[src/rtl/oam_dma_if.sv]
// OAM DMA bus bundle: CPU-side request signals, memory-map read data,
// and the controller's bus/OAM outputs.
interface oam_dma_if;
    logic [15:0] cpu_addr;
    logic        cpu_wren;
    logic [7:0]  cpu_data_in;
    logic [7:0]  dma_rd_data;
    logic [15:0] bus_addr;
    logic        dma_active;
    logic        cpu_block;
    logic [7:0]  oam_addr;
    logic [7:0]  oam_data;
    logic        oam_wren;
    logic [7:0]  dma_reg_out;

    // System side: drives CPU requests and memory read data.
    modport master (
        output cpu_addr, cpu_wren, cpu_data_in, dma_rd_data,
        input  bus_addr, dma_active, cpu_block, oam_addr, oam_data, oam_wren, dma_reg_out
    );

    // Controller side.
    modport slave (
        input  cpu_addr, cpu_wren, cpu_data_in, dma_rd_data,
        output bus_addr, dma_active, cpu_block, oam_addr, oam_data, oam_wren, dma_reg_out
    );
endinterface

[src/rtl/oam_dma_controller.sv]
// OAM DMA controller: a CPU write to the DMA register copies DMA_LEN bytes
// from page {src,00} into OAM, one byte per cycle, while blocking non-HRAM
// CPU accesses.
// Optional feature macro: OAM_DMA_ECHO_FOLD_EN folds source pages E0-FF
// down by 8'h20 (echo RAM onto work RAM).
module oam_dma_controller #(
    parameter int unsigned DMA_LEN      = 160,
    parameter logic [15:0] DMA_REG_ADDR = 16'hFF46
) (
    input  logic     clock,
    input  logic     reset,
    oam_dma_if.slave bus
);

    localparam logic [7:0]  LAST_IDX = 8'(DMA_LEN - 1);
    localparam logic [15:0] HRAM_LO  = 16'hFF80;
    localparam logic [15:0] HRAM_HI  = 16'hFFFE;

    typedef enum logic [1:0] {IDLE, SETUP, XFER, DRAIN} state_t;

    state_t     state_q, state_d;
    logic [7:0] idx_q, idx_d;
    logic [7:0] src_hi_q;
    logic [7:0] src_eff;
    logic       dma_active_q;
    logic       oam_wren_q;
    logic [7:0] oam_addr_q;
    logic       hram_c;
    logic       start_c;

    // Effective source page (optional echo-RAM fold).
`ifdef OAM_DMA_ECHO_FOLD_EN
    assign src_eff = (src_hi_q >= 8'hE0) ? (src_hi_q - 8'h20) : src_hi_q;
`else
    assign src_eff = src_hi_q;
`endif

    // CPU arbitration: HRAM stays reachable while the transfer owns the bus.
    assign hram_c        = (bus.cpu_addr >= HRAM_LO) && (bus.cpu_addr <= HRAM_HI);
    assign bus.cpu_block = dma_active_q && !hram_c;
    assign start_c       = (state_q == IDLE) && bus.cpu_wren && !bus.cpu_block
                           && (bus.cpu_addr == DMA_REG_ADDR);

    // Next-state and index logic.
    always_comb begin
        state_d = state_q;
        idx_d   = idx_q;
        case (state_q)
            IDLE:  if (start_c) state_d = SETUP;
            SETUP: begin
                idx_d   = 8'd0;
                state_d = XFER;
            end
            XFER: begin
                if (idx_q == LAST_IDX) state_d = DRAIN;
                else                   idx_d   = idx_q + 8'd1;
            end
            DRAIN: state_d = IDLE;
            default: state_d = IDLE;
        endcase
    end

    // State, index and source register.
    always_ff @(posedge clock or negedge reset) begin
        if (!reset) begin
            state_q  <= IDLE;
            idx_q    <= 8'd0;
            src_hi_q <= 8'hFF;
        end else begin
            state_q <= state_d;
            idx_q   <= idx_d;
            if (start_c) src_hi_q <= bus.cpu_data_in;
        end
    end

    // Registered status and OAM write strobe/address (one cycle behind XFER).
    always_ff @(posedge clock or negedge reset) begin
        if (!reset) begin
            dma_active_q <= 1'b0;
            oam_wren_q   <= 1'b0;
            oam_addr_q   <= 8'd0;
        end else begin
            dma_active_q <= (state_d != IDLE);
            oam_wren_q   <= (state_q == XFER);
            if (state_q == XFER) oam_addr_q <= idx_q;
        end
    end

    assign bus.bus_addr    = (state_q == XFER) ? {src_eff, idx_q} : bus.cpu_addr;
    assign bus.dma_active  = dma_active_q;
    assign bus.oam_wren    = oam_wren_q;
    assign bus.oam_addr    = oam_addr_q;
    // Synchronous RAM data arrives in the write cycle, so it passes straight through.
    assign bus.oam_data    = oam_wren_q ? bus.dma_rd_data : 8'h00;
    assign bus.dma_reg_out = src_hi_q;

endmodule
[src/flat_wrapper.sv]
// flat-port wrapper written by rule: the top's interface ports become plain ports
module oam_dma_controller_flat 
#(
    parameter int unsigned DMA_LEN      = 160,
    parameter logic [15:0] DMA_REG_ADDR = 16'hFF46
)
  (clock, reset, bus_cpu_addr, bus_cpu_wren, bus_cpu_data_in, bus_dma_rd_data, bus_bus_addr, bus_dma_active, bus_cpu_block, bus_oam_addr, bus_oam_data, bus_oam_wren, bus_dma_reg_out);
  oam_dma_if bus_i ();
  input  logic clock;
  input  logic reset;
  input wire logic [$bits(bus_i.cpu_addr)-1:0] bus_cpu_addr;
  input wire logic [$bits(bus_i.cpu_wren)-1:0] bus_cpu_wren;
  input wire logic [$bits(bus_i.cpu_data_in)-1:0] bus_cpu_data_in;
  input wire logic [$bits(bus_i.dma_rd_data)-1:0] bus_dma_rd_data;
  output wire logic [$bits(bus_i.bus_addr)-1:0] bus_bus_addr;
  output wire logic [$bits(bus_i.dma_active)-1:0] bus_dma_active;
  output wire logic [$bits(bus_i.cpu_block)-1:0] bus_cpu_block;
  output wire logic [$bits(bus_i.oam_addr)-1:0] bus_oam_addr;
  output wire logic [$bits(bus_i.oam_data)-1:0] bus_oam_data;
  output wire logic [$bits(bus_i.oam_wren)-1:0] bus_oam_wren;
  output wire logic [$bits(bus_i.dma_reg_out)-1:0] bus_dma_reg_out;
  assign bus_i.cpu_addr = bus_cpu_addr;
  assign bus_i.cpu_wren = bus_cpu_wren;
  assign bus_i.cpu_data_in = bus_cpu_data_in;
  assign bus_i.dma_rd_data = bus_dma_rd_data;
  assign bus_bus_addr = bus_i.bus_addr;
  assign bus_dma_active = bus_i.dma_active;
  assign bus_cpu_block = bus_i.cpu_block;
  assign bus_oam_addr = bus_i.oam_addr;
  assign bus_oam_data = bus_i.oam_data;
  assign bus_oam_wren = bus_i.oam_wren;
  assign bus_dma_reg_out = bus_i.dma_reg_out;
  oam_dma_controller #(.DMA_LEN(DMA_LEN), .DMA_REG_ADDR(DMA_REG_ADDR)) u_core (.clock(clock), .reset(reset), .bus(bus_i));
endmodule
[config.mk]
export PLATFORM = ihp-sg13g2
export DESIGN_NAME = oam_dma_controller_flat
export DESIGN_NICKNAME = d
export VERILOG_FILES = /design/src/rtl/oam_dma_if.sv /design/src/rtl/oam_dma_controller.sv /design/src/flat_wrapper.sv
export SDC_FILE = /design/constraint.sdc
export NUM_CORES = 1
export LEC_CHECK = 0
export ABC_AREA = 1
export BUFFER_PORTS_ARGS = -buffer_cell sg13g2_buf_2
export CORE_ASPECT_RATIO = 1.4
export CORE_UTILIZATION = 30
export CTS_BUF_LIST = sg13g2_buf_8 sg13g2_buf_16
export CTS_CLUSTER_SIZE = 7
export DETAILED_ROUTE_END_ITERATION = 6
export PLACE_DENSITY = 0.6
export SYNTH_ARGS = -nofsm -noshare
export SYNTH_HDL_FRONTEND = slang
export SYNTH_SLANG_ARGS = --single-unit
[constraint.sdc]
create_clock -name clock -period 1.15 [get_ports clock]
set_input_delay 0.23 -clock clock [delete_from_list [all_inputs] [get_ports clock]]
set_output_delay 0.23 -clock clock [all_outputs]
set_load 0.01 [all_outputs]
; Yosys cells after proc, flatten, opt, wreduce, memory -nomap -nowiden
; Index checks and enable logic that the tools add are counted.
[op_classes]
add_sub_neg = 1
n_lt_le_gt_ge = 2
eq_ne = 6
mux = 7
n_reduce_logical = 11
[op_table]
columns = operator, count
row1 = equality test 16 bit (second input constant), 1
row2 = greater-or-equal comparator 16 bit (second input constant), 1
row3 = less-or-equal comparator 16 bit (second input constant), 1
row4 = two-way mux 16 bit, 1
row5 = two-way mux 8 bit, 2
row6 = one-hot mux 8 bit (2 select lines), 1
row7 = adder 8 x 1 -> 8 bit (second input constant), 1
row8 = equality test 8 bit (second input constant), 1
row9 = one-hot mux 2 bit (4 select lines), 1
row10 = logical AND 1 bit, 5
row11 = equality test 2 bit (second input constant), 2
row12 = two-way mux 2 bit, 2
row13 = nonzero test 2 bit, 2
row14 = equality test 2 x 1 -> 1 bit (second input constant), 1
row15 = logical NOT 1 bit, 2
row16 = logical NOT 2 bit, 1
row17 = inequality test 2 bit (second input constant), 1
row18 = AND reduction 2 bit, 1
[word_totals]
ff_bits = 28
word_cells = 33

; Longest topological paths before layout
; Gate-level depths: netlist of the first run.
[logic_depth]
ltp_word = 10
mapped_depth = 10

; Worst setup path before layout of the first run
; No wires, ideal clock.
[synth_path]
kind = in2out
start = input port bus_cpu_addr[12]
end = output port bus_cpu_block
arrival_ns = 0.771
path_slack_ns = 0.149
path_stages = 7
n_path_buf = 1
cell_sequence = nand2_1 -> or2_1 -> nor2_2 -> nand2_1 -> nand2_1 -> buf_1 -> inv_1
[synth_between]
elab_chain_len = 4
elab_cells_between_ends = 5
classes_between = order compare: 2 / reduce/logical: 3
[synth_lines]
columns = element, line_no
row1 = "start, declared", flat_wrapper.sv:11  ; input wire logic [$bits(bus_i.cpu_addr)-1:0] bus_cpu_addr;
row2 = greater-or-equal comparator 16 bit or less-or-equal comparator 16 bit (tied branches), oam_dma_controller.sv:39  ; assign hram_c = (bus.cpu_addr >= HRAM_LO) && (bus.cpu_addr <= HRAM_HI);
row3 = logical AND 1 bit (*), oam_dma_controller.sv:39
row4 = logical NOT 1 bit (*), oam_dma_controller.sv:40  ; assign bus.cpu_block = dma_active_q && !hram_c;
row5 = logical AND 1 bit (*), oam_dma_controller.sv:40
row6 = "end, declared", flat_wrapper.sv:17  ; output wire logic [$bits(bus_i.cpu_block)-1:0] bus_cpu_block;
; Every way passes the cells marked *; elsewhere a longest branch is shown, timed or not.

; Worst setup path in the final report of the first run
[layout_path]
start = register u_core.state_q[1]
end = output port bus_bus_addr[9]
[layout_between]
elab_chain_len = 2
[layout_lines]
columns = element, line_no
row1 = "start, declared", oam_dma_controller.sv:21  ; state_t state_q, state_d;
row2 = "start signal, assigned", oam_dma_controller.sv:70  ; state_q <= state_d;
row3 = equality test 2 bit, oam_dma_controller.sv:89  ; assign bus.bus_addr = (state_q == XFER) ? {src_eff, idx_q} : bus.cpu_addr;
row4 = two-way mux 16 bit, oam_dma_controller.sv:89
row5 = "end, declared", flat_wrapper.sv:15  ; output wire logic [$bits(bus_i.bus_addr)-1:0] bus_bus_addr;
; No other way between the ends.

==> results of run 1 <==
## routing by layer
| layer | global-route usage, % | vias up | routed length [um] |
|---|---|---|---|
| Metal4 | 0 | 0 | 98 |
| Metal5 | 0 | - | 0 |
| Metal2 | 16.2 | 719 | 4690 |
| Metal1 | - | 942 | - |
| Metal3 | 7.07 | 21 | 2550 |
## power by group
| group | internal [W] | switching (W) |
|---|---|---|
| combinational | 0.0000478 | 0.0000520 |
| sequential | 0.00127 | 0.00000000118 |
| clock | 0.000321 | 0.000214 |
| total | 0.00164 | 0.000266 |
## sequential cells by signal (all words and copies together), names as in the netlist
register                flops
u_core.bus.dma_reg_out      8
u_core.bus.oam_addr         8
u_core.idx_q                8
u_core.state_q              2
u_core.bus.dma_active       1
u_core.bus.oam_wren         1
## metrics by stage
step | TNS, ns | util [%]
floorplan | 0 | -
CTS | -0.00508 | 42.2
finish | -0.0114 | 44.9
global route | -1.03 | 44.9
detailed placement | 0 | 40.5
global placement | 0 | 40.5
## worst min-delay path, delay by kind of cell
| family | cells | cell delay (ns) |
|---|---|---|
| buffers and inverters | 2 | 0.08 |
| AND/OR/NAND/NOR | 2 | 0.08 |
## cell usage after synthesis
library cell	n
sg13g2_nor2_1	21
sg13g2_a21oi_1	12
sg13g2_nor4_1	1
sg13g2_or2_1	2
sg13g2_inv_2	1
sg13g2_dfrbpq_1	28
sg13g2_nor2_2	3
sg13g2_nand2_1	54
sg13g2_nor2b_2	1
sg13g2_nand2_2	3
sg13g2_xnor2_1	2
sg13g2_nand3_1	14
sg13g2_inv_1	49
sg13g2_xor2_1	1
sg13g2_o21ai_1	23
sg13g2_nor2b_1	3
sg13g2_nor3_1	3
sg13g2_buf_1	5
## final cells by class
cell class	instances	area, sq um	share of cell area (%)
flip-flops and latches	28	1370	32.8
repair buffers	115	1110	26.6
inverters	50	281	6.73
multi-input cells	143	1300	31.0
clock buffers	5	118	2.82
## final timing paths
path | cells past startpoint | endpoint | slack, ns
max | 7 | bus_bus_addr[9] | -0.01
min reg2reg | 2 | u_core.bus.oam_addr[0]$_DFFE_PN0P_ | 0.30
max reg2reg | 10 | u_core.idx_q[5]$_DFFE_PN0P_ | 0.03
min | 4 | u_core.bus.dma_reg_out[7]$_DFFE_PN1P_ | 0.28
min in group asynchronous | 1 | u_core.bus.oam_wren$_DFF_PN0_ | 0.29
max in group asynchronous | 2 | u_core.bus.dma_reg_out[1]$_DFFE_PN1P_ | 0.57
## repair_timing
action | CTS | global route
pin swaps | 1 | 8
setup buffers | 4 | 8
endpoints found under the setup margin | 15 | 24
resized for setup | 3 | 41
## kinds of logic after synthesis
family,count (synthesis),share of synthesized area [%]
AOI/OAI and AO/OA,35,11.0
DFF,28,47.7
buffers and inverters,55,10.8
and+or+nand+nor,105,29.0
xor gates and xnor gates,3,1.51
==> out/summary.md, run 1 <==
After global routing the overflow that remains totals 0. The shortest period the worst path allows came out at 1.16 ns. Including well taps, the total number of placed cells is 326. For this configuration, the core starts out at a cell density of 30.9%. The worst pin sits at a relative slew slack of 90.9%.

In this design, the critical path's most frequently occurring cell is sg13g2_nor2_2. The kind of cell adding the most delay to the critical path is buffers and inverters. The tightest hold path in the finished design has a slack of 0.276 ns.

The first global-routing pass estimated 10.5 mm of wire. Class of the tightest hold or removal check: input port to flop. The post-synthesis to final-layout area growth is 45.3%. The run gives 0 as the number of antenna violations at the first check in global routing. The library cell used most frequently in the layout, excluding fill and tap cells, is sg13g2_buf_2. Together, buffers and inverters on the worst path number 4. TritonCTS built the clock tree. The slowest stage of the critical path is the sg13g2_dfrbpq_1 cell. After layout, the worst path uses 101% of the clock period. The Yosys warning count is 1. The flow ran to the end, but the final reports show violations. The run gives 0 as the count of antenna diodes in the layout. The worst-case IR drop observed on VDD is 5900 uV.

For the worst setup path, the data required time is 0.92 ns. The maximum fanout along the worst path came out at 8. CTS root buffer: sg13g2_buf_8. Global routing used 5.48% of the available tracks. At the end of the flow, the number of nets in the layout was 378. The tools report the kind of start point of the critical path as a flop. The number of CTS-inserted buffers was 5; the clock-pin slew on the worst setup and hold paths was 0.03 ns. The worst register-to-register path begins at u_core.state_q[1]$_DFF_PN0_. For the worst setup slack after placement, the log shows 0.0661 ns. The tools report the die footprint as 17800 sq um. The total half-perimeter wirelength after legalization and detailed placement is 6.01 mm.

The library cell occupying the most area in the post-synthesis netlist is sg13g2_dfrbpq_1. Across all layers, the routed design uses 1682 vias. Count of endpoints failing setup in the final report: 1. Of the post-synthesis cell area, the dominant cell type holds 47.7%.

The kind of capture point of the worst setup path was an output pin. H-tree level count: 2. The checks that failed: setup timing.

The floorplan step set the die height to 151 um. Dividing the synthesized area by the synthesized cell count gives 12.7 sq um. The actual slew at the worst max-slew pin came out at 0.227 ns. The finished layout holds 341 standard cells, fillers aside. In this run the static leakage power is 338 nW. Based on the critical path, the design can be clocked at up to 861 MHz. At the later pin of the worst-skew pair, clock insertion delay measures 0.14 ns. Across the routed clock network, the largest skew measured is 0.00105 ns.

In this run the count of I/O pins placed on the die edge is 78. The residual antenna-violating net count after detailed routing is 0. The top cell types in the final layout, fill and taps aside, are sg13g2_buf_2, sg13g2_inv_1, sg13g2_nand2_1, sg13g2_dfrbpq_1. The first routing iteration left 111 violations. Setup repair after global routing could not meet its margin everywhere. The tools report the count of distinct cell types in the synthesized netlist as 18. The initialized floorplan defines 30 standard-cell rows. The detail-routed net length per standard cell came out at 21.5 um.

In this run the most critical hold path is launched from bus_cpu_data_in[7]. In this run, synthesis produced a sequential element count of 28. The worst path setup slack after routing was -0.0114 ns; the hold violation total from the final report was 0.

Using the TritonRoute via totals, the vias-per-cell ratio works out to 4.93. The tools report the number of nets in the synthesized netlist as 261. The count of maximum capacitance violations is 0, and the routed wire length is 7.34 mm. Sorting the synthesized cells by area gives the leading types as sg13g2_dfrbpq_1, sg13g2_nand2_1, sg13g2_inv_1, sg13g2_o21ai_1, sg13g2_nor2_1. For the final non-filler cell area, the log shows 4180 sq um. The number of buffer cells added on primary ports works out to 77.

The number of global-route vias before repair is 1598. After detailed routing, the number of remaining DRC violations is 0. STA puts the critical path data arrival time at 0.93 ns. After layout, the design draws a total of 0.00191 W. The run gives 0 as the max-slew violation count. The fraction of final layout cells with drive strength greater than 1 is 39.0%. Once placement finished, the instance area stood at 3770 sq um. The delay contributed by the slowest stage of the critical path works out to 0.19 ns. The die is 118 um wide. Clock tree synthesis found a total of 28 sinks.

The synthesized netlist cell count came out at 226. For this run, the register share of the synthesized area comes to 47.7%. For the max-fanout violation count, the log shows 0.

The number of hold buffers added after CTS was 0. Well-tap cell count: 0. Launching element of the worst setup path: u_core.state_q[1]$_DFF_PN0_. In this run the cell area of the synthesized design comes to 2880 sq um.

The critical path is of the flop to output pin type. The critical path goes through inv_2, nor2_2, buf_8, buf_16, nor2_2, a21oi_2, buf_2. The first detailed-routing pass took 4 iterations. The placer congestion estimate is 0.489, and the power per standard cell area is 457 nW/um^2. The tools report the total core area as 9310 sq um. No sink is reached through more buffers than the 2 on the longest clock path.

The layout has 608 filler cells. Entering global routing, the biggest net connects 9 pins.
No activity file was read; power rests on OpenSTA's default activity.
==> run 2: changes to the inputs <==
--- a/config.mk
+++ b/config.mk
@@ -5,7 +5,6 @@
 export SDC_FILE = /design/constraint.sdc
 export NUM_CORES = 1
 export LEC_CHECK = 0
-export ABC_AREA = 1
 export BUFFER_PORTS_ARGS = -buffer_cell sg13g2_buf_2
 export CORE_ASPECT_RATIO = 1.4
 export CORE_UTILIZATION = 30
==> out/summary.md, run 2 <==
The flow ran to the end, and the final reports show no timing, DRC or antenna violations. Excluding fillers, the count of instances in the completed layout stands at 264. The area fraction of the dominant cell type after synthesis was 49.0%.

The logs give 6.51 mm for the routed wire length and 0 for the quantity of hold-fixing buffers added after cts. The congestion estimate from routability-driven global placement came to 0.560. The count of maximum capacitance violations was 0; the maximum fanout along the worst path was 8. The startpoint identified for the worst register-to-register timing path is u_core.bus.dma_active$_DFF_PN0_. Of the cells placed in the final design, the portion with a size suffix greater than 1 is 39.0%. Power spread over the standard cell area amounts to 503 nW/um^2. The max-fanout violation count came out at 0. The total core area is 8890 sq um, and the post-synthesis area per instance is 16.8 sq um. For the sequential share of the synthesized area, the log shows 49.0%.

The timing-limited maximum frequency is 874 MHz, and the headroom to the max-slew limit is 90.9%. The largest net degree at the start of global routing came out at 9. Standby leakage power: 337 nW. The worst path required time was 0.92 ns; the detailed-routing iteration count for the pre-antenna-repair pass was 4. The width of the die was 117 um. Global-route usage over all layers: 5.20%. The tree is rooted in a sg13g2_buf_8.

In this run the worst hold path is classified as flop to flop. The final critical path takes up 99.4% of the cycle. The most critical setup path has its startpoint at u_core.state_q[0]$_DFF_PN0_. The number of standard-cell rows in the floorplan was 29. In the post-synthesis netlist, the biggest area contributors are sg13g2_dfrbpq_1, sg13g2_mux2_1, sg13g2_o21ai_1, sg13g2_nand2_1, sg13g2_and2_1.

Between clock sinks in the finished design, the worst skew comes to 0.000621 ns. The max-slew violation count is 0. The most frequently used flop master after synthesis is sg13g2_dfrbpq_1.

In this run, the number of DRC markers left after iteration 0 of detailed routing was 70. The number of CTS-inserted buffers came out at 5. The worst setup path is of the flop to output pin kind. Setup repair after global routing could not meet its margin everywhere. Global routing used 13.7% of the available Metal2 tracks. Summed over all nets, the half-perimeter wirelength after detailed placement is 5.47 mm. Buffers placed on the I/O ports in this run total 77. The clock latency on the worst-skew pair was 0.14 ns. The commonest cells after synthesis are sg13g2_dfrbpq_1, sg13g2_nand2_1, sg13g2_inv_1, sg13g2_o21ai_1, sg13g2_mux2_1. Dividing the detail-routed wire length by the instance count gives 24.7 um.

The starting density of the core was 31.5%; the well-tap cell count was 0. The kind of start point of the critical path was a flop. The worst setup path is captured at an output pin. In the routed design, unresolved DRC markers number 0. CTS built an H-tree with a depth of 2. At the pin with the least slew margin, the transition time is 0.227 ns. After synthesis the netlist holds a flip-flop and latch count of 28. For the synthesized cell area, the log shows 2800 sq um.

The layer flagged by global routing as most heavily used is Metal2. The logs give 28 for the number of sinks on the clock net and 0 for the hold violation total from the final report. The finished cells cover 3770 sq um. The clock period could shrink to 1.14 ns. The hold path startpoint was u_core.bus.oam_addr[6]$_DFFE_PN0P_.

In the layout the commonest cells are sg13g2_buf_2, sg13g2_dfrbpq_1, sg13g2_nand2_1, sg13g2_inv_1, sg13g2_o21ai_1. Library cell with the highest instance count after synthesis: sg13g2_dfrbpq_1. TritonCTS built the clock tree.

The most common cell after layout, fill and taps aside is sg13g2_buf_2. The Yosys warning count is 1. The deepest clock path buffer count came out at 2.

The worst-case IR drop observed on VDD is 4410 uV. The post-layout utilization of the core is 42.4%, and the arrival time at the worst endpoint is 0.91 ns. In this run the count of I/O pins placed on the die edge is 78. The die footprint is 17400 sq um.

Total number of nets in the final design: 301. Setup violations remaining at the end of the flow were counted as 0. The count of nets left with antenna violations once routing finished came out at 0.

Synthesis produced a netlist with a net count of 202. For the number of antenna violations at the first check in global routing, the log shows 0. The clock-pin slew on the worst setup and hold paths was 0.03 ns. The total via count after detailed routing is 1394.

The logs give 7.96% for the Metal3 usage in global routing and 0 for the total grt overflow. The count of antenna diodes in the layout was 0. Of all cell types, the one taking the most synthesized area is sg13g2_dfrbpq_1. The placed cell area came out at 3590 sq um. The run gives 1435 as the number of global-route vias before repair. Global routing used 0% of the available Metal4 tracks.

Measured along the y axis, the die boundary spans 149 um. In the routed layout, each cell is associated on average with a via count of 5.28. The netlist uses 30 different library cells.

First-pass GRT wire length: 9.80 mm. Counting every instance in the synthesized netlist gives 167. Compared with the post-synthesis result, the final layout area differs by 34.7%. For the cell count after placement, the log shows 256.
## run 2: routing by layer
layer	up-vias	wire length, um
Metal5	-	2
Metal1	780	-
Metal4	2	91
Metal2	592	3580
Metal3	20	2840
## run 2: where the power goes
group | total (W) | internal [W] | switching [W]
clock network | 0.000537 | 0.000321 | 0.000216
registers | 0.00127 | 0.00127 | 0.000000000902
logic | 0.0000879 | 0.0000463 | 0.0000416
total | 0.00190 | 0.00164 | 0.000257
## run 2: stage by stage
| step | total power [W] | worst slack [ns] | hold WS (ns) | setup TNS [ns] |
|---|---|---|---|---|
| floorplan | 0.00130 | 0.170 | 0.288 | 0 |
| global placement | 0.00137 | 0.0204 | 0.278 | 0 |
| detailed placement | 0.00137 | 0.0271 | 0.283 | 0 |
| CTS | 0.00191 | -0.00202 | 0.287 | -0.00280 |
| global route | 0.00195 | -0.0457 | 0.292 | -0.267 |
| finish | 0.00190 | 0.00637 | 0.284 | 0 |
## run 2: final timing paths
kind	end	slack (ns)	cells past startpoint
max in group asynchronous	u_core.bus.dma_reg_out[5]$_DFFE_PN1P_	0.52	2
hold / removal	u_core.bus.oam_addr[6]$_DFFE_PN0P_	0.28	2
setup / recovery	bus_bus_addr[12]	0.006	5
hold reg to reg	u_core.bus.oam_addr[6]$_DFFE_PN0P_	0.28	2
setup reg to reg	u_core.bus.dma_reg_out[1]$_DFFE_PN1P_	0.18	5
min in group asynchronous	u_core.idx_q[3]$_DFFE_PN0P_	0.33	1
## run 2: area by class of cell
class / count / area (sq um)
Fill cell: 577 / 5120
Sequential cell: 28 / 1380
Multi-Input combinational cell: 112 / 1220
Timing Repair Buffer: 99 / 940
Clock buffer: 5 / 118
Inverter: 20 / 114
## run 2: what timing repair did
item / 4_1_cts / 5_1_grt
gates resized for setup: 2 / 7
pin swaps: 0 / 4
endpoints found under the setup margin: 5 / 15
setup buffers: 0 / 3
## run 2: cells by family (layout without fill, tap and decap cells)
family / Yosys count / in the layout / synth area share [%]
AO/OA/AOI/OAI: 32 / 32 / 11.9
buffers and inverters: 27 / 124 / 7.32
flip-flops: 28 / 28 / 49.0
multiplexers: 16 / 16 / 10.4
AND/OR/NAND/NOR: 64 / 64 / 21.4
## run 2: critical path, stage by stage, from the launching register on
cell and delay, ns:
sg13g2_dfrbpq_2 0.19, sg13g2_nand2b_2 0.17, sg13g2_buf_4 0.13, sg13g2_buf_8 0.09, sg13g2_o21ai_1 0.09, sg13g2_buf_2 0.11
==> run 3: changes to the inputs <==
--- a/config.mk
+++ b/config.mk
@@ -12,6 +12,7 @@
 export CTS_CLUSTER_SIZE = 7
 export DETAILED_ROUTE_END_ITERATION = 6
 export PLACE_DENSITY = 0.6
+export SKIP_CTS_REPAIR_TIMING = 1
 export SYNTH_ARGS = -nofsm -noshare
 export SYNTH_HDL_FRONTEND = slang
 export SYNTH_SLANG_ARGS = --single-unit
==> constraint.sdc (replaced) <==
create_clock -name clock -period 1.15 [get_ports clock]
set_input_delay 0.0575 -clock clock [delete_from_list [all_inputs] [get_ports clock]]
set_output_delay 0.0575 -clock clock [all_outputs]
set_load 0.01 [all_outputs]
==> out/summary.md, run 3 (same netlist as run 2, synthesis figures left out) <==
The longest clock path from root to sink contains 2 buffers. The worst pin sits at a relative slew slack of 90.7%. The worst hold path belongs to the class input port to flop. For this run, the detailed router's first-pass iteration total came to 4. The tools report the global-route usage over all layers as 5.14%. The width of the die is 117 um. The top cell types in the final layout, fill and taps aside, are sg13g2_buf_2, sg13g2_dfrbpq_1, sg13g2_nand2_1, sg13g2_inv_1, sg13g2_o21ai_1. The well-tap cell count was 0. The logs give 3660 sq um for the final non-filler cell area and 5.41 mm for the total half-perimeter wirelength after legalization and detailed placement. The floorplan step defined a die boundary enclosing 17400 sq um. The H-tree level count was 2. Setup total negative slack on the finished layout was measured at 0 ns.

For the number of global-route vias before repair, the log shows 1450. The congestion estimate from routability-driven global placement came to 0.568. The part of the cycle the worst path needs works out to 90.6%. The clock latency on the worst-skew pair came out at 0.14 ns.

The internal power of the cells totals 0.00164 W. Counting the fill cells in the layout gives 574. The residual antenna-violating net count after detailed routing came out at 0. The fraction of final layout cells with drive strength greater than 1 was 38.1%; the length in cells of the worst reg-to-reg path was 4. Derived from the worst setup path, the maximum achievable clock frequency is 959 MHz. The largest clock skew in the final design was 0.000586 ns.

The critical path is of the flop to output pin type. The run gives 78 as the number of top-level pins. The analysis attributes to cell leakage a power of 344 nW. The number of clock buffers added by TritonCTS is 5. Traced cell by cell, the critical path runs through nand2b_2, buf_1, buf_2, o21ai_1, buf_2.

The post-synthesis to final-layout area growth was 30.8%; the clock share of power was 28.4%. The flow ran to the end, and the final reports show no timing, DRC or antenna violations. The relative contribution of combinational cells to total power came out at 4.6%. STA classifies the critical path endpoint as an output pin. The critical path crosses 5 cells after its start point. Entering global routing, the biggest net connects 9 pins.

In this run the power spent charging and discharging nets is 0.000259 W. In this run the worst path has a maximum fanout of 8. The library cell used most frequently in the layout, excluding fill and tap cells, is sg13g2_buf_2. The most frequent cell on the critical path was sg13g2_buf_2. Clock tree synthesis found a total of 28 sinks.

For the max-slew violation count, the log shows 0. 0 antenna diodes ended up in the layout. For the count of maximum capacitance violations, the log shows 0. The shortest period the worst path allows works out to 1.04 ns. The kind of cell with the highest combined delay along the critical path is buffers and inverters.

The detail-routed net length per standard cell came out at 24.9 um. The final layout contains routed wiring with a total length of 6.41 mm. The hold-critical path depth works out to 3. The number of remaining DRC errors is 0. The critical-path cell with the highest stage delay is sg13g2_dfrbpq_2. The sequential cell fraction of total power was 67.0%. The placed instances occupy a cell area of 3520 sq um. STA classifies the critical path startpoint as a flop. Summed over all layers, the global routing overflow is 0.

For the worst setup path, the data required time is 1.09 ns. The floorplan has 29 rows. The total area inside the core boundary comes to 8890 sq um.

At the pin with the least slew margin, the transition time is 0.234 ns. The tools report the CTS root buffer as sg13g2_buf_8. The average vias per placed instance was 5.50. Setup repair after global routing left no endpoint under its margin. TritonCTS built the clock tree.

STA puts the critical path data arrival time at 0.98 ns. Power per standard cell area: 518 nW/um^2. The number of antenna violations at the first check in global routing was 0; the max-fanout violation count was 0. After layout, the design draws a total of 0.00190 W. Of the total power, the share spent switching nets is 13.6%. The critical path contains buffers and inverters numbering 3 combined. The hold violation total from the final report was 0. The number of buffer cells added on primary ports came out at 77. The count of endpoints failing setup in the final report came out at 0.

Clock-pin slew on the worst setup and hold paths: 0.03 ns. The floorplan step set the die height to 149 um. The total number of nets in the final design is 294, and the peak supply drop is 4540 uV. Summing over every cut layer, the via total after detailed routing is 1413. For the detailed router's first-iteration violation count, the log shows 74. The delay contributed by the slowest stage of the critical path came out at 0.21 ns. For this configuration, the core starts out at a cell density of 31.5%. The first global-routing pass estimated 9.78 mm of wire.
-- run 3: worst paths after layout --
check                      slack (ns)                                    end                               start
min in group asynchronous        0.15            u_core.idx_q[5]$_DFFE_PN0P_                               reset
hold / removal                   0.13  u_core.bus.dma_reg_out[4]$_DFFE_PN1P_                  bus_cpu_data_in[4]
max in group asynchronous        0.71  u_core.bus.dma_reg_out[5]$_DFFE_PN1P_                               reset
hold reg to reg                  0.29     u_core.bus.oam_addr[5]$_DFFE_PN0P_  u_core.bus.oam_addr[5]$_DFFE_PN0P_
setup reg to reg                 0.11  u_core.bus.dma_reg_out[3]$_DFFE_PN1P_     u_core.bus.dma_active$_DFF_PN0_
setup / recovery                 0.11                        bus_bus_addr[8]         u_core.state_q[0]$_DFF_PN0_
-- run 3: area by class of cell --
class	count	area, sq um	share of cell area [%]
sequential	28	1370	37.5
multi-input combinational	112	1220	33.4
timing repair buffer	92	835	22.8
clock buffer	5	118	3.22
inverter	20	114	3.12
-- run 3: metal layers --
| layer | global-route usage [%] | wire length (um) |
|---|---|---|
| Metal4 | 0.0843 | 160 |
| Metal3 | 8.04 | 2880 |
| Metal5 | 0 | 0 |
| Metal2 | 13.2 | 3360 |
-- run 3: through the flow --
stage / hold WS (ns) / worst slack, ns / util [%] / instances
after detailed placement: 0.274 / 0.108 / 39.6 / 251
after global placement: 0.270 / 0.125 / 39.6 / 251
final: 0.125 / 0.108 / 41.2 / 257
after CTS: 0.118 / 0.0196 / 41.0 / 256
after global routing: 0.122 / 0.0365 / 41.2 / 257
after floorplan: 0.155 / 0.236 / - / 167
-- run 3: worst min-delay path, cell delays in order --
cell and delay [ns]:
sg13g2_buf_2 0.05, sg13g2_inv_1 0.03, sg13g2_mux2_1 0.10
-- run 3: power by group through the flow --
stage	sequential, W	combinational (W)	clock (W)
6_report	0.00127	0.0000869	0.000539
5_1_grt	0.00127	0.0000963	0.000584
4_1_cts	0.00127	0.0000881	0.000554
3_5_place_dp	0.00128	0.0000880	0
3_3_place_gp	0.00128	0.0000872	0
2_1_floorplan	0.00128	0.0000155	0
